File: config.mk
export PLATFORM = asap7
export DESIGN_NAME = uart_alu_interface
export DESIGN_NICKNAME = d
export VERILOG_FILES = /design/src/rtl/uart_alu_interface.sv
export SDC_FILE = /design/constraint.sdc
export NUM_CORES = 1
export LEC_CHECK = 0
export CAP_MARGIN = 20
export CORE_MARGIN = 0.5
export CORE_UTILIZATION = 50
export CORNER = TC
export DETAILED_ROUTE_END_ITERATION = 6
export DONT_BUFFER_PORTS = 1
export HOLD_SLACK_MARGIN = 2.0
export PLACE_DENSITY_LB_ADDON = 0.05
export SYNTH_ARGS = -nofsm -noshare
export SYNTH_HDL_FRONTEND = slang
export SYNTH_SLANG_ARGS = --single-unit
File: constraint.sdc
# times in ps, capacitances in fF
create_clock -name i_clk -period 270 [get_ports i_clk]
set_input_delay 27 -clock i_clk [delete_from_list [all_inputs] [get_ports i_clk]]
set_output_delay 27 -clock i_clk [all_outputs]
set_load 1 [all_outputs]
File: src/rtl/uart_alu_interface.sv
// rtl/uart_alu_interface.sv - UART-to-ALU front-end: collects A, B, operator bytes, returns result to TX.
// Optional inter-byte timeout compiled in with UART_ALU_IF_TIMEOUT_EN.
module uart_alu_interface #(
    parameter int NB_DATA        = 8,
    parameter int NB_OPERADOR    = 6,
    parameter int TIMEOUT_CYCLES = 1000000
) (
    input  logic                   i_clk,
    input  logic                   i_rst_n,
    input  logic [NB_DATA-1:0]     i_rx_data,
    input  logic                   i_rx_done,
    output logic [NB_DATA-1:0]     o_dato_a,
    output logic [NB_DATA-1:0]     o_dato_b,
    output logic [NB_OPERADOR-1:0] o_operador,
    output logic                   o_alu_valid,
    input  logic [NB_DATA-1:0]     i_alu_resultado,
    input  logic                   i_alu_done,
    output logic [NB_DATA-1:0]     o_tx_data,
    output logic                   o_tx_start,
    input  logic                   i_tx_done,
    output logic                   o_busy,
    output logic                   o_rx_drop,
    output logic                   o_timeout
);

    typedef enum logic [2:0] {
        ST_WAIT_A,
        ST_WAIT_B,
        ST_WAIT_OP,
        ST_VALID,
        ST_TX_START,
        ST_WAIT_TX
    } state_t;

    state_t                 state_q, state_d;
    logic [NB_DATA-1:0]     dato_a_q, dato_a_d;
    logic [NB_DATA-1:0]     dato_b_q, dato_b_d;
    logic [NB_OPERADOR-1:0] operador_q, operador_d;
    logic [NB_DATA-1:0]     tx_data_q, tx_data_d;
    logic                   alu_valid_q, alu_valid_d;
    logic                   tx_start_q, tx_start_d;
    logic                   busy_q, busy_d;
    logic                   rx_drop_q, rx_drop_d;
    logic                   timeout_hit;

`ifdef UART_ALU_IF_TIMEOUT_EN
    localparam int CNT_W = (TIMEOUT_CYCLES > 1) ? $clog2(TIMEOUT_CYCLES) : 1;

    logic [CNT_W-1:0] cnt_q;
    logic             timeout_q;
    logic             cnt_run;

    assign cnt_run     = (state_q == ST_WAIT_B) || (state_q == ST_WAIT_OP);
    assign timeout_hit = cnt_run && (cnt_q == CNT_W'(TIMEOUT_CYCLES - 1));

    // Counter clears on any accepted byte, on expiry, and everywhere outside B/OP.
    always_ff @(posedge i_clk) begin
        if (!i_rst_n) begin
            cnt_q     <= '0;
            timeout_q <= 1'b0;
        end else begin
            timeout_q <= timeout_hit && !i_rx_done;
            if (cnt_run && !i_rx_done && !timeout_hit) begin
                cnt_q <= cnt_q + 1'b1;
            end else begin
                cnt_q <= '0;
            end
        end
    end

    assign o_timeout = timeout_q;
`else
    assign timeout_hit = 1'b0;
    assign o_timeout   = 1'b0;
`endif

    always_comb begin
        state_d    = state_q;
        dato_a_d   = dato_a_q;
        dato_b_d   = dato_b_q;
        operador_d = operador_q;
        tx_data_d  = tx_data_q;
        rx_drop_d  = 1'b0;
        case (state_q)
            ST_WAIT_A: begin
                if (i_rx_done) begin
                    dato_a_d = i_rx_data;
                    state_d  = ST_WAIT_B;
                end
            end
            ST_WAIT_B: begin
                if (i_rx_done) begin
                    dato_b_d = i_rx_data;
                    state_d  = ST_WAIT_OP;
                end else if (timeout_hit) begin
                    state_d = ST_WAIT_A;
                end
            end
            ST_WAIT_OP: begin
                if (i_rx_done) begin
                    operador_d = i_rx_data[NB_OPERADOR-1:0];
                    state_d    = ST_VALID;
                end else if (timeout_hit) begin
                    state_d = ST_WAIT_A;
                end
            end
            ST_VALID: begin
                rx_drop_d = i_rx_done;
                if (i_alu_done) begin
                    tx_data_d = i_alu_resultado;
                    state_d   = ST_TX_START;
                end
            end
            ST_TX_START: begin
                rx_drop_d = i_rx_done;
                state_d   = ST_WAIT_TX;
            end
            ST_WAIT_TX: begin
                // A byte racing tx_done is dropped, never taken as the next A.
                rx_drop_d = i_rx_done;
                if (i_tx_done) begin
                    state_d = ST_WAIT_A;
                end
            end
            default: state_d = ST_WAIT_A;
        endcase
        alu_valid_d = (state_d == ST_VALID);
        tx_start_d  = (state_d == ST_TX_START);
        busy_d      = (state_d != ST_WAIT_A);
    end

    always_ff @(posedge i_clk) begin
        if (!i_rst_n) begin
            state_q     <= ST_WAIT_A;
            dato_a_q    <= '0;
            dato_b_q    <= '0;
            operador_q  <= '0;
            tx_data_q   <= '0;
            alu_valid_q <= 1'b0;
            tx_start_q  <= 1'b0;
            busy_q      <= 1'b0;
            rx_drop_q   <= 1'b0;
        end else begin
            state_q     <= state_d;
            dato_a_q    <= dato_a_d;
            dato_b_q    <= dato_b_d;
            operador_q  <= operador_d;
            tx_data_q   <= tx_data_d;
            alu_valid_q <= alu_valid_d;
            tx_start_q  <= tx_start_d;
            busy_q      <= busy_d;
            rx_drop_q   <= rx_drop_d;
        end
    end

    assign o_dato_a    = dato_a_q;
    assign o_dato_b    = dato_b_q;
    assign o_operador  = operador_q;
    assign o_tx_data   = tx_data_q;
    assign o_alu_valid = alu_valid_q;
    assign o_tx_start  = tx_start_q;
    assign o_busy      = busy_q;
    assign o_rx_drop   = rx_drop_q;

endmodule

File: asap7_excerpts/config.mk
# Excerpt of asap7/config.mk
# The design's config.mk overrides what is set with ?=.
export DONT_USE_CELLS          = *x1p*_ASAP7* *xp*_ASAP7*
export DONT_USE_CELLS          += SDF* ICG*
export IO_PLACER_H             ?= M4
export IO_PLACER_V             ?= M5
export MIN_ROUTING_LAYER       ?= M2
export MIN_CLK_ROUTING_LAYER   ?= M4
export MAX_ROUTING_LAYER       ?= M7
File: asap7_excerpts/tech.lef
# Excerpt of asap7/lef/asap7_tech_1x_201209.lef
LAYER M1
  TYPE ROUTING ;
  DIRECTION VERTICAL ;
  PITCH 0.036 ;
  WIDTH 0.018 ;
END M1
LAYER M2
  TYPE ROUTING ;
  DIRECTION HORIZONTAL ;
  WIDTH 0.018 ;
  PITCH 0.045 0.036 ;
END M2
LAYER M3
  TYPE ROUTING ;
  DIRECTION VERTICAL ;
  PITCH 0.036 ;
  WIDTH 0.018 ;
END M3
LAYER M4
  TYPE ROUTING ;
  DIRECTION HORIZONTAL ;
  PITCH 0.048 ;
  WIDTH 0.024 ;
END M4
LAYER M5
  TYPE ROUTING ;
  DIRECTION VERTICAL ;
  PITCH 0.048 ;
  WIDTH 0.024 ;
END M5
LAYER M6
  TYPE ROUTING ;
  DIRECTION HORIZONTAL ;
  PITCH 0.064 ;
  WIDTH 0.032 ;
END M6
LAYER M7
  TYPE ROUTING ;
  DIRECTION VERTICAL ;
  PITCH 0.064 ;
  WIDTH 0.032 ;
  TYPE ROUTING ;
  DIRECTION VERTICAL ;
END M7
# Excerpt of asap7/lef/asap7sc7p5t_28_R_1x_220121a.lef
SITE asap7sc7p5t
  CLASS CORE ;
  SIZE 0.054 BY 0.270 ;
END asap7sc7p5t
File: asap7_excerpts/setRC.tcl
# Excerpt of asap7/setRC.tcl
# kohm/um and fF/um, for estimates until the routed wires are extracted.
set_layer_rc -layer M2 -resistance 4.62311E-02 -capacitance 1.84542E-01
set_layer_rc -layer M3 -resistance 3.63251E-02 -capacitance 1.53955E-01
set_layer_rc -layer M4 -resistance 2.03083E-02 -capacitance 1.89434E-01
set_layer_rc -layer M5 -resistance 1.93005E-02 -capacitance 1.71593E-01
set_layer_rc -layer M6 -resistance 1.18619E-02 -capacitance 1.76146E-01
set_layer_rc -layer M7 -resistance 1.25311E-02 -capacitance 1.47030E-01
set_wire_rc -signal -resistance 3.23151E-02 -capacitance 1.73323E-01
set_wire_rc -clock -resistance 5.13971E-02 -capacitance 1.44549E-01
File: asap7_excerpts/cells.lib
/* Excerpt of the cell library that the flow read, with its values unchanged. It holds, for a
   selection of cell families, the type with the most total area after synthesis of run 1. It also
   covers part of the worst setup path after synthesis of run 1. Some of that path's arcs have their
   delay table, with only the index points near the path's slews and loads. Where several tables fit
   an arc's edges, the slowest sets its delay; tables that set no delay on this path are left out.
   The other tables are samples, cut to their first index points. All files have the units and
   conditions of the first. Everything else is left out. */
/* asap7/lib/NLDM/asap7sc7p5t_AO_RVT_TT_nldm_211120.lib.gz */
library (asap7sc7p5t_AO_RVT_TT_nldm_211120) {
  delay_model : table_lookup;
  capacitive_load_unit (1,ff);
  leakage_power_unit : "1pW";
  time_unit : "1ps";
  voltage_unit : "1V";
  nom_temperature : 25;
  nom_voltage : 0.7;
  operating_conditions (PVT_0P7V_25C) {
    process : 1;
    temperature : 25;
    voltage : 0.7;
  }
  cell (AO21x1_ASAP7_75t_R) {
    area : 0.08748;
    leakage_power () {
      value : 121.333;
    }
    pin (Y) {
      direction : output;
      function : "(A1 * A2) + (B)";
    }
    pin (A1) {
      direction : input;
      capacitance : 0.556025;
      rise_capacitance : 0.556025;
      fall_capacitance : 0.547479;
    }
    pin (A2) {
      direction : input;
      capacitance : 0.57002;
      rise_capacitance : 0.57002;
      fall_capacitance : 0.56961;
    }
    pin (B) {
      direction : input;
      capacitance : 0.570737;
      rise_capacitance : 0.56451;
      fall_capacitance : 0.570737;
    }
  }
}
/* asap7/lib/NLDM/asap7sc7p5t_INVBUF_RVT_TT_nldm_220122.lib.gz */
library (asap7sc7p5t_INVBUF_RVT_TT_nldm_211120) {
  lu_table_template (delay_template_7x7_x1) {
    variable_1 : input_net_transition;
    variable_2 : total_output_net_capacitance;
  }
  cell (BUFx6f_ASAP7_75t_R) {
    area : 0.1458;
    pin (Y) {
      direction : output;
      function : "A";
      timing () {
        related_pin : "A";
        timing_sense : positive_unate;
        timing_type : combinational;
        cell_fall (delay_template_7x7_x1) {
          index_1 ("20, 40");
          index_2 ("5.76, 11.52");
          values ( \
            "23.4789, 27.2467", \
            "29.6023, 33.501" \
          );
        }
      }
    }
    pin (A) {
      direction : input;
      capacitance : 1.20287;
      rise_capacitance : 1.20169;
      fall_capacitance : 1.20287;
    }
  }
  cell (INVx1_ASAP7_75t_R) {
    area : 0.04374;
    leakage_power () {
      value : 51.1588;
    }
    pin (Y) {
      direction : output;
      function : "!A";
    }
    pin (A) {
      direction : input;
      capacitance : 0.619928;
      rise_capacitance : 0.619928;
      fall_capacitance : 0.619647;
    }
  }
  cell (INVx3_ASAP7_75t_R) {
    area : 0.0729;
    pin (Y) {
      direction : output;
      function : "!A";
      timing () {
        related_pin : "A";
        timing_sense : negative_unate;
        timing_type : combinational;
        cell_fall (delay_template_7x7_x1) {
          index_1 ("40, 80, 160");
          index_2 ("1.44, 2.88, 5.76");
          values ( \
            "10.9016, 14.5221, 19.9901", \
            "14.0775, 19.1248, 26.7309", \
            "18.0532, 24.9279, 35.4328" \
          );
        }
      }
    }
    pin (A) {
      direction : input;
      capacitance : 1.76686;
      rise_capacitance : 1.76574;
      fall_capacitance : 1.76686;
    }
  }
}
/* asap7/lib/NLDM/asap7sc7p5t_OA_RVT_TT_nldm_211120.lib.gz */
library (asap7sc7p5t_OA_RVT_TT_nldm_211120) {
  lu_table_template (delay_template_7x7_x1) {
    variable_1 : input_net_transition;
    variable_2 : total_output_net_capacitance;
  }
  power_lut_template (power_template_7x7_x1) {
    variable_1 : input_transition_time;
    variable_2 : total_output_net_capacitance;
  }
  cell (OA211x2_ASAP7_75t_R) {
    area : 0.11664;
    leakage_power () {
      value : 158.446;
    }
    pin (Y) {
      direction : output;
      function : "(A1 * B * C) + (A2 * B * C)";
      timing () {
        related_pin : "B";
        timing_sense : positive_unate;
        timing_type : combinational;
        when : "(A1 * !A2 * C)";
        cell_rise (delay_template_7x7_x1) {
          index_1 ("10, 20");
          index_2 ("1.44, 2.88");
          values ( \
            "28.1596, 32.3016", \
            "30.5514, 34.6914" \
          );
        }
      }
      internal_power () {
        related_pin : "C";
        when : "(!A1 * A2 * B)";
        rise_power (power_template_7x7_x1) {
          index_1 ("5, 10, 20");
          index_2 ("1.44, 2.88, 5.76");
          values ( \
            "0.182451, 0.188444, 0.196101", \
            "0.18054, 0.186668, 0.194851", \
            "0.179179, 0.184837, 0.192528" \
          );
        }
      }
    }
    pin (A1) {
      direction : input;
      capacitance : 0.488092;
      rise_capacitance : 0.483123;
      fall_capacitance : 0.488092;
    }
    pin (A2) {
      direction : input;
      capacitance : 0.516908;
      rise_capacitance : 0.516651;
      fall_capacitance : 0.516908;
    }
    pin (B) {
      direction : input;
      capacitance : 0.393812;
      rise_capacitance : 0.393812;
      fall_capacitance : 0.387549;
    }
    pin (C) {
      direction : input;
      capacitance : 0.404454;
      rise_capacitance : 0.404454;
      fall_capacitance : 0.395856;
    }
  }
}
/* asap7/lib/NLDM/asap7sc7p5t_SEQ_RVT_TT_nldm_220123.lib */
library (asap7sc7p5t_SEQ_RVT_TT_nldm_220123) {
  lu_table_template (delay_template_7x7) {
    variable_1 : input_net_transition;
    variable_2 : total_output_net_capacitance;
  }
  power_lut_template (passive_power_template_7x1) {
    variable_1 : input_transition_time;
  }
  cell (DFFHQNx1_ASAP7_75t_R) {
    area : 0.2916;
    leakage_power () {
      value : 229.737;
    }
    pin (QN) {
      direction : output;
      function : "IQN";
      timing () {
        related_pin : "CLK";
        timing_sense : non_unate;
        timing_type : rising_edge;
        cell_rise (delay_template_7x7) {
          index_1 ("5, 10");
          index_2 ("2.88, 5.76");
          values ( \
            "59.6949, 73.0025", \
            "61.4278, 74.7336" \
          );
        }
      }
    }
    pin (CLK) {
      direction : input;
      capacitance : 0.474736;
      rise_capacitance : 0.474467;
      fall_capacitance : 0.474736;
      internal_power () {
        when : "(!D * !QN)";
        fall_power (passive_power_template_7x1) {
          index_1 ("5, 10, 20");
          values ( \
            "0.573837, 0.570405, 0.564506" \
          );
        }
      }
    }
    pin (D) {
      direction : input;
      capacitance : 0.558822;
      rise_capacitance : 0.558822;
      fall_capacitance : 0.555706;
    }
    ff (IQN,IQNN) {
      clocked_on : "CLK";
      next_state : "!D";
    }
  }
}
/* asap7/lib/NLDM/asap7sc7p5t_SIMPLE_RVT_TT_nldm_211120.lib.gz */
library (asap7sc7p5t_SIMPLE_RVT_TT_nldm_211120) {
  lu_table_template (delay_template_7x7_x1) {
    variable_1 : input_net_transition;
    variable_2 : total_output_net_capacitance;
  }
  cell (NAND2x1_ASAP7_75t_R) {
    area : 0.08748;
    pin (Y) {
      direction : output;
      function : "(!A) + (!B)";
      timing () {
        related_pin : "B";
        timing_sense : negative_unate;
        timing_type : combinational;
        cell_rise (delay_template_7x7_x1) {
          index_1 ("10, 20, 40");
          index_2 ("0.72, 1.44");
          values ( \
            "10.162, 13.1686", \
            "13.3084, 16.7799", \
            "17.7759, 22.5123" \
          );
        }
      }
    }
    pin (A) {
      direction : input;
      capacitance : 0.990183;
      rise_capacitance : 0.990183;
      fall_capacitance : 0.953971;
    }
    pin (B) {
      direction : input;
      capacitance : 0.990331;
      rise_capacitance : 0.988843;
      fall_capacitance : 0.990331;
    }
  }
  cell (OR4x1_ASAP7_75t_R) {
    area : 0.10206;
    pin (Y) {
      direction : output;
      function : "(A) + (B) + (C) + (D)";
      timing () {
        related_pin : "B";
        timing_sense : positive_unate;
        timing_type : combinational;
        cell_fall (delay_template_7x7_x1) {
          index_1 ("20, 40");
          index_2 ("2.88, 5.76");
          values ( \
            "48.1986, 59.2439", \
            "52.866, 63.899" \
          );
        }
      }
    }
    pin (A) {
      direction : input;
      capacitance : 0.596175;
      rise_capacitance : 0.596175;
      fall_capacitance : 0.592498;
    }
    pin (B) {
      direction : input;
      capacitance : 0.551855;
      rise_capacitance : 0.541074;
      fall_capacitance : 0.551855;
    }
    pin (C) {
      direction : input;
      capacitance : 0.547777;
      rise_capacitance : 0.537029;
      fall_capacitance : 0.547777;
    }
    pin (D) {
      direction : input;
      capacitance : 0.567232;
      rise_capacitance : 0.554792;
      fall_capacitance : 0.567232;
    }
  }
}
; Use of the excerpt's cells after synthesis of run 1
[synth_cell_usage]
columns = cell, count, area_um2
row1 = DFFHQNx1, 37, 10.789
row2 = OA211x2, 35, 4.082
row3 = INVx1, 36, 1.575
row4 = AO21x1, 17, 1.487
row5 = NAND2x1, 8, 0.700
row6 = BUFx6f, 4, 0.583
row7 = OR4x1, 1, 0.102
row8 = INVx3, 1, 0.073
row9 = types not in the excerpt (15), 34, 2.989
row10 = total, 173, 22.380

; Worst setup path after synthesis of run 1, arc by arc
; No wires, ideal clock.
[synth_path_start]
path_type = reg2reg
launch_clock_arrival_ps = 0.0
[synth_arcs]
columns = cell, pins, edge_in_out, in_slew_ps, output_load_fF, arc_delay_ps, out_arrival_ps
row1 = DFFHQNx1, CLK to QN, rise to rise, 0.0, 4.46, 65.3, 65.3
row2 = INVx3, A to Y, rise to fall, 50.1, 4.28, 18.6, 83.9
row3 = OR4x1, B to Y, fall to fall, 20.8, 3.18, 49.6, 133.4
row4 = BUFx6f, A to Y, fall to fall, 30.9, 7.06, 27.7, 161.1
row5 = NAND2x1, B to Y, fall to rise, 13.3, 0.39, 9.8, 170.9
row6 = OA211x2, B to Y, rise to rise, 14.8, 0.56, 26.8, 197.7
[synth_path_end]
t_arrival_ps = 197.7
required_ps = 249.9
slack_ps = 52.2

==> run metrics, run 1 <==
total grt overflow=0; sequential share of the synthesized area=48.2%; fin. max-slew vios=0; Synth async-reset ratio=0%; most common cell after layout, fill and taps aside=DFFHQNx1; crit path cell chain=BUFx3 -> INVx4 -> OR4x1 -> NAND2x1 -> OA211x2; clock latency on the worst-skew pair=53 ps; Syn Inst Count=173; RSZ-0062 raised after global routing=no; Tmin final=237 ps; Antenna Cells=0; first-pass GRT wire length=645 µm; final period utilization=87.9%; WL final=411 µm; CP Class=flip-flop to flip-flop; Die H=7.69 µm; Site Rows=24; VDD IR-drop max=2.29 mV; Fill cells=229; Worst path slowest cell=OR4x1; Sequential Power Share=55.1%; Area Overhead vs Synth=14.9%; Max Clk Rate=4210 MHz; Worst Path Max Fanout=12; die area=59.1 µm²; final setup violation count=0; share of the core filled with cells=59.7%; Crit. End Element=flip-flop; Post CTS Setup Buffer Count=0; total number of vias=1590; setup_tns=0 ps; Clock Power Share=28.6%; Worst-Margin Slew=101 ps; Core Area=43.0 µm²; Worst Path Arrival=277 ps; WL per Instance=1.66 µm; path type of the worst min-delay path=input pin to flip-flop; Power Density=12600 mW/mm²; DR vias/cell=6.41; commonest cells after routing, fill and taps aside=37 x DFFHQNx1, 36 x INVx1, 35 x OA211x2; Hold Fails Final Rpt=0; clk buf depth=2; TritonCTS clock tree=done; drt drc=0; status=finished clean; Num CTS Buffers=5; total track usage=8.90%; max-cap violations=0; LEAKAGE=23.2 nW; power share of the combinational group=16.2%; syn avg cell area=0.129 µm²; DR pass1 iterations=4; post-DP HPWL=284 µm; clk sinks=37; post-route antenna net violation count=0; NetSw=0.0852 mW; internal cell power=0.239 mW; Synth Net Count=194; Top Ports=56; clock tree root driver cell=BUFx2; Yosys warning count=1; GP Congestion=0.494; slew margin rel.=68.3%; Yosys cell types=23; switching part of the total=26.3%; fraction of layout cells with a size suffix above 1=46.0%; Layout Skew=4.78 ps; Main synth FF type=DFFHQNx1; Final nets=220; Setup crit start kind=flip-flop; Worst Path Required=310 ps; htree depth=2; number of DRC markers in iteration 0=25; post-synthesis register bit count=37; PortBufs=0; vias in the first global route=1514; largest net degree at the start of global routing=37; Initial Util=52.0%; Synth Cell Area=22.4 µm²; Die X=7.69 µm; peak per-stage delay on the critical path=70 ps; Worst-path clk slew=36 ps
synthesized netlist by cell type, types with 2 or more instances:
library cell   n  area (µm²)
AND2x2         5       0.437
AND3x1         3       0.262
AO21x1        17        1.49
BUFx2          6       0.437
BUFx3          2       0.175
BUFx6f         4       0.583
DFFHQNx1      37        10.8
INVx1         36        1.57
NAND2x1        8       0.700
OA211x2       35        4.08
OR2x2          8       0.700
routing by layer:
metal | vias to the layer above | global-route usage [%] | routed length, µm
M1 | 620 | - | -
M2 | 790 | 18.9 | 148
M3 | 140 | 16.1 | 182
M4 | 40 | 4.03 | 53
M5 | 0 | 4.76 | 26
M6 | 0 | 0 | 0
M7 | - | 0 | 0
critical path, delay by kind of cell (launching register included):
| kind | cells | cell delay [ps] |
|---|---|---|
| AO/OA/AOI/OAI | 1 | 29 |
| buffers and inverters | 2 | 39 |
| flip-flops | 1 | 60 |
| AND/OR/NAND/NOR | 2 | 93 |
state kept, by name, indices dropped and copies added, names as in the netlist:
signal / cells
o_alu_valid: 1
o_busy: 1
o_dato_a: 8
o_dato_b: 8
o_operador: 6
o_rx_drop: 1
o_tx_data: 8
o_tx_start: 1
state_q: 3
path summary, 6_finish.rpt:
check	from	endpoint	slack [ps]	cells past startpoint
worst max register to register	state_q[2]$_SDFF_PN0_	o_operador[3]$_SDFFE_PN0P_	33	5
worst min-delay path	i_alu_resultado[7]	o_tx_data[7]$_SDFFE_PN0P_	7	2
worst max-delay path	state_q[2]$_SDFF_PN0_	o_operador[3]$_SDFFE_PN0P_	33	5
worst min register to register	o_tx_data[5]$_SDFFE_PN0P_	o_tx_data[5]$_SDFFE_PN0P_	79	2
power by group through the flow:
stage / Clock [mW] / Combinational (mW) / Sequential [mW]
2_1_floorplan: 0 / 0.0419 / 0.186
6_report: 0.0927 / 0.0526 / 0.179
5_1_grt: 0.0988 / 0.0552 / 0.179
4_1_cts: 0.0940 / 0.0505 / 0.179
3_3_place_gp: 0 / 0.0426 / 0.186
3_5_place_dp: 0 / 0.0431 / 0.186
area by class of cell:
| class | instances | area, µm² | share of cell area (%) |
|---|---|---|---|
| tie cells | 1 | 0.0437 | 0.170 |
| flip-flops and latches | 37 | 10.8 | 42.0 |
| multi-input cells | 84 | 8.56 | 33.3 |
| repair buffers | 31 | 2.41 | 9.36 |
| clock buffers | 6 | 0.569 | 2.21 |
| well taps | 48 | 1.40 | 5.45 |
| inverters | 39 | 1.79 | 6.98 |
| clock inverters | 2 | 0.146 | 0.567 |
logic make-up after synthesis:
family,count (synthesis),share of synthesized area (%)
other,1,0.195
buffers and inverters,51,13.4
flip-flops,37,48.2
AND/OR/NAND/NOR,28,11.2
AO/OA/AOI/OAI,56,27.0
metrics by stage:
step	instance area, µm²	hold slack (ps)	worst slack [ps]	std cells	power, mW
floorplan	22.4	46.1	52.2	173	0.227
global placement	23.2	36.5	40.6	215	0.228
detailed placement	23.2	36.5	36.9	215	0.229
CTS	25.1	2.30	33.8	240	0.323
global route	25.7	2.05	25.8	248	0.333
finish	25.7	6.60	32.6	248	0.324
repair_timing:
item | CTS | global route
hold buffers | 17 | 8
resized for setup | 0 | 0
endpoints found under the hold margin | 36 | 19
No activity file was read; power rests on OpenSTA's default activity.
==> run 2, diff against run 1 <==
--- a/config.mk
+++ b/config.mk
@@ -13,6 +13,7 @@
 export DONT_BUFFER_PORTS = 1
 export HOLD_SLACK_MARGIN = 2.0
 export PLACE_DENSITY_LB_ADDON = 0.05
+export REMOVE_ABC_BUFFERS = 1
 export SYNTH_ARGS = -nofsm -noshare
 export SYNTH_HDL_FRONTEND = slang
 export SYNTH_SLANG_ARGS = --single-unit
==> run 2 against run 1 <==
  * Final cell count shrank 4.4%
  * Core utilization shrank 2.1 points
  * Die area is the same
  * Worst hold slack lost 1.2 ps
  * Total power shrank 5.0%
  * Sequential power is essentially flat
  * Sequential share of layout area grew 1.6 points
  * Critical endpoint is now o_dato_a[3]$_SDFFE_PN0P_
  * Largest power group unchanged
  * Clock-buffer cell count grew 1
  * Clock power shrank 14%
==> run metrics, run 2 (same netlist as run 1, synthesis figures left out) <==
total track usage=8.60% (-0.31 points); Site Rows=24 (unchanged); Core Area=43.0 µm² (unchanged); slew margin rel.=66.6% (-1.7 points); path type of the worst min-delay path=input pin to flip-flop; clk sinks=37 (unchanged); Setup crit start kind=flip-flop; die area=59.1 µm² (unchanged); CP bufs+invs=1 (-1); RSZ-0062 raised after global routing=no; Tmin final=252 ps (+14.6 ps); Hold Fails Final Rpt=0 (unchanged); clock tree root driver cell=BUFx2; Power Density=12400 mW/mm² (-1.5%); Die X=7.69 µm (unchanged); PortBufs=0 (unchanged); GP Congestion=0.503 (+1.9%); number of DRC markers in iteration 0=48 (+92%); Area Overhead vs Synth=10.8%; commonest cells after routing, fill and taps aside=37 x DFFHQNx1, 36 x INVx1, 35 x OA211x2; final period utilization=93.3% (+5.4 points); max-cap violations=0 (unchanged); post-route antenna net violation count=0 (unchanged); post-DP HPWL=278 µm (-2.0%); TritonCTS clock tree=done; WL per Instance=1.64 µm (-0.96%); most common cell after layout, fill and taps aside=DFFHQNx1; drt drc=0 (unchanged); Antenna Cells=0 (unchanged); hold slack=5.36 ps (-1.24 ps); Num CTS Buffers=5 (unchanged); LEAKAGE=21.9 nW (-5.7%); DR vias/cell=6.30 (-1.7%); DR pass1 iterations=3 (-1); Post CTS Setup Buffer Count=0 (unchanged); Layout Skew=4.37 ps (-0.406 ps); Post-CTS Resized=0 (unchanged); largest net degree at the start of global routing=37 (unchanged); Worst Path Required=318 ps (+8 ps); CP Class=flip-flop to flip-flop; Worst-path clk slew=33 ps (-3 ps); Worst path slowest cell=DFFHQNx1; Max Clk Rate=3970 MHz (-5.8%); crit path cell chain=AND3x1 -> BUFx6f -> NAND2x1 -> OA211x2; fraction of layout cells with a size suffix above 1=42.9% (-3.1 points); Final nets=210 (-4.5%); Worst Path Arrival=300 ps (+23 ps); fin. max-slew vios=0 (unchanged); WL final=389 µm (-5.4%); peak per-stage delay on the critical path=88 ps (+19 ps); htree depth=2 (unchanged); first-pass GRT wire length=618 µm (-4.2%); Worst-Margin Slew=107 ps (+5.37 ps); clk buf depth=2 (unchanged); clock latency on the worst-skew pair=51 ps (about the same); total number of vias=1494 (-6.0%); Top Ports=56 (unchanged); vias in the first global route=1423 (-6.0%); Worst Path Max Fanout=11 (-1); CP top delay family=flip-flops; Crit. End Element=flip-flop; final setup violation count=0 (unchanged); Initial Util=52.0% (unchanged); status=finished clean; VDD IR-drop max=2.54 mV (+11%); total grt overflow=0 (unchanged); setup_tns=0 ps (unchanged); Die H=7.69 µm (unchanged)
## run 2: layer usage
metal	vias up	wire [µm]	track usage (%)	share of wire, %
M4	27	40	4.53	10
M5	0	12	2.95	3.1
M7	-	0	0	0
M3	94	183	16.0	47
M2	774	153	18.5	39
M6	0	0	0	0
M1	599	-	-	-
## run 2: metrics by stage
step                area [µm²]  total power [mW]  instances  setup slack, ps  util [%]
floorplan                 21.2             0.222        161             3.00         -
global placement          23.0             0.228        213             29.9      53.4
detailed placement        23.0             0.228        213             26.4      53.4
CTS                       24.3             0.307        230             19.4      56.4
global route              24.8             0.316        237             11.3      57.6
finish                    24.8             0.308        237             18.0      57.6
## run 2: final cells by class
cell class              count  area (µm²)
fillers                   251        18.3
flip-flops and latches     37        10.8
multi-input cells          84        8.56
inverters                  39        1.79
repair buffers             21        1.65
well taps                  48        1.40
clock buffers               7       0.554
tie cells                   1      0.0437
## run 2: final timing paths
kind	endpoint	slack, ps	cells past startpoint	from
setup reg to reg	o_dato_a[3]$_SDFFE_PN0P_	18	4	state_q[2]$_SDFF_PN0_
setup / recovery	o_dato_a[3]$_SDFFE_PN0P_	18	4	state_q[2]$_SDFF_PN0_
hold / removal	o_dato_a[5]$_SDFFE_PN0P_	5	2	i_rx_data[5]
hold reg to reg	o_tx_data[1]$_SDFFE_PN0P_	79	2	o_tx_data[1]$_SDFFE_PN0P_
## run 2: what timing repair did
item,in CTS,in global routing
endpoints found under the setup margin,0,0
hold buffers,10,7
hold endpoints to repair,36,12
## run 2: report_power, final
part | internal, mW | switching [mW] | leakage (nW)
registers | 0.175 | 0.00389 | 8.23
clock network | 0.0293 | 0.0502 | 0.546
logic | 0.0245 | 0.0250 | 13.1
total | 0.228 | 0.0791 | 21.9
==> run 3, diff against run 2 <==
--- a/config.mk
+++ b/config.mk
@@ -13,6 +13,7 @@
 export DONT_BUFFER_PORTS = 1
 export HOLD_SLACK_MARGIN = 2.0
 export PLACE_DENSITY_LB_ADDON = 0.05
+export RECOVER_POWER = 50
 export REMOVE_ABC_BUFFERS = 1
 export SYNTH_ARGS = -nofsm -noshare
 export SYNTH_HDL_FRONTEND = slang
==> run 3 against run 2 <==
  * Flip-flop and latch count stayed put
  * Global-route usage stayed put
  * Register-to-register slack hardly changed
  * Clock power hardly changed
  * Core utilization is 0.068 points lower
  * Final cell count stayed put
  * Worst hold slack stayed put
  * Die area stayed put
  * Wire length is 0.26% higher
  * Combinational power hardly changed
  * Design area is 0.12% lower
  * Clock skew stayed put
  * Critical endpoint unchanged
  * Largest cell class unchanged
  * Largest power group unchanged
==> run metrics, run 3 (same netlist as run 1, synthesis figures left out) <==
max-cap violations=0 (unchanged); VDD IR-drop max=2.54 mV (about the same); Worst Path Max Fanout=11 (unchanged); Max Clk Rate=3970 MHz (about the same); DR pass1 iterations=3 (unchanged); Final nets=210 (unchanged); Worst Path Required=318 ps (about the same); clk buf depth=2 (unchanged); post-DP HPWL=278 µm (unchanged); Worst Path Arrival=300 ps (about the same); Initial Util=52.0% (unchanged); die area=59.1 µm² (unchanged); Core Area=43.0 µm² (unchanged); LEAKAGE=21.8 nW (-0.27%); Die H=7.69 µm (unchanged); Site Rows=24 (unchanged); Die X=7.69 µm (unchanged); Num CTS Buffers=5 (unchanged); Post CTS Setup Buffer Count=0 (unchanged); clock tree root driver cell=BUFx2; Antenna Cells=0 (unchanged); setup_tns=0 ps (unchanged); Crit. End Element=flip-flop; number of DRC markers in iteration 0=48 (unchanged); total grt overflow=0 (unchanged); htree depth=2 (unchanged); fraction of layout cells with a size suffix above 1=42.3% (-0.53 points); worst setup margin=18.0 ps (+0.00850 ps); CP Class=flip-flop to flip-flop; first-pass GRT wire length=618 µm (unchanged); PortBufs=0 (unchanged); highest routed layer=M5; M3 WL=183 µm (unchanged); path type of the worst min-delay path=input pin to flip-flop; WL final=390 µm (+0.26%); Tmin final=252 ps (-0.00850 ps); DP Worst Slack=26.4 ps (unchanged); largest net degree at the start of global routing=37 (unchanged); Power Density=12400 mW/mm² (about the same); RSZ-0062 raised after global routing=no; slew margin rel.=66.6% (about the same); Worst-Margin Slew=107 ps (+0.00555 ps); commonest cells after routing, fill and taps aside=37 x INVx1, 37 x DFFHQNx1, 35 x OA211x2; Area Overhead vs Synth=10.6%; Top Ports=56 (unchanged); Hold Fails Final Rpt=0 (unchanged); WL M4=40 µm (unchanged); final setup violation count=0 (unchanged); status=finished clean; total number of vias=1494 (unchanged); clock latency on the worst-skew pair=51 ps (about the same); WL per Instance=1.65 µm (+0.26%); worst reg-to-reg setup slack=18 ps (about the same); GP Congestion=0.503 (unchanged); final period utilization=93.3% (about the same); DR vias/cell=6.30 (unchanged); Setup crit start kind=flip-flop; clk sinks=37 (unchanged); post-route antenna net violation count=0 (unchanged); vias in the first global route=1423 (unchanged); Layout Skew=4.37 ps (unchanged); wl on M2=153 µm (unchanged); drt drc=0 (unchanged); total track usage=8.60% (unchanged); TritonCTS clock tree=done; Worst-path clk slew=33 ps (about the same); fin. max-slew vios=0 (unchanged)
run 3: cell types whose count changed in the layout (fill, tap and decap cells not counted):
cell | before | now
INVx1 | 36 | 37
INVx3 | 1 | 0
run 3: worst paths after layout:
| path | depth (start not counted) | to | start |
|---|---|---|---|
| setup / recovery | 4 | o_dato_a[3]$_SDFFE_PN0P_ | state_q[2]$_SDFF_PN0_ |
| hold / removal | 2 | o_dato_a[5]$_SDFFE_PN0P_ | i_rx_data[5] |
| setup reg to reg | 4 | o_dato_a[3]$_SDFFE_PN0P_ | state_q[2]$_SDFF_PN0_ |
| hold reg to reg | 2 | o_tx_data[1]$_SDFFE_PN0P_ | o_tx_data[1]$_SDFFE_PN0P_ |
run 3: where the power goes:
part           internal (mW)  switching (mW)
logic                 0.0244          0.0250
registers              0.175         0.00371
clock network         0.0293          0.0502
total                  0.228          0.0789
run 3: cell type report:
| class | count | area (µm²) |
|---|---|---|
| sequential | 37 | 10.8 |
| multi-input combinational | 84 | 8.56 |
| tap | 48 | 1.40 |
| timing repair buffer | 21 | 1.65 |
| fill | 252 | 18.3 |
| tie | 1 | 0.0437 |
| clock buffer | 7 | 0.554 |
| inverter | 39 | 1.76 |
run 3: critical path: stages, from the launching register on:
cell and delay (ps):
DFFHQNx1 88, AND3x1 62, BUFx6f 32, NAND2x1 24, OA211x2 40
run 3: through the flow:
| step | hold WS [ps] | total power, mW | area [µm²] | util (%) | cells |
|---|---|---|---|---|---|
| 2_1_floorplan | 34.0 | 0.222 | 21.2 | - | 161 |
| 3_3_place_gp | 35.8 | 0.228 | 23.0 | 53.4 | 213 |
| 3_5_place_dp | 36.0 | 0.228 | 23.0 | 53.4 | 213 |
| 4_1_cts | 2.96 | 0.307 | 24.3 | 56.4 | 230 |
| 5_1_grt | 2.05 | 0.316 | 24.8 | 57.5 | 237 |
| 6_report | 5.36 | 0.307 | 24.8 | 57.5 | 237 |
run 3: timing repair:
action | 4_1_cts | 5_1_grt
hold buffers | 10 | 7
gates resized for setup | 0 | 0
hold endpoints to repair | 36 | 12
run 3: layer usage:
layer,vias up,track usage (%)
M5,0,2.95
M3,94,16.0
M6,0,0
M4,27,4.53
M2,774,18.5
M7,-,0
M1,599,-
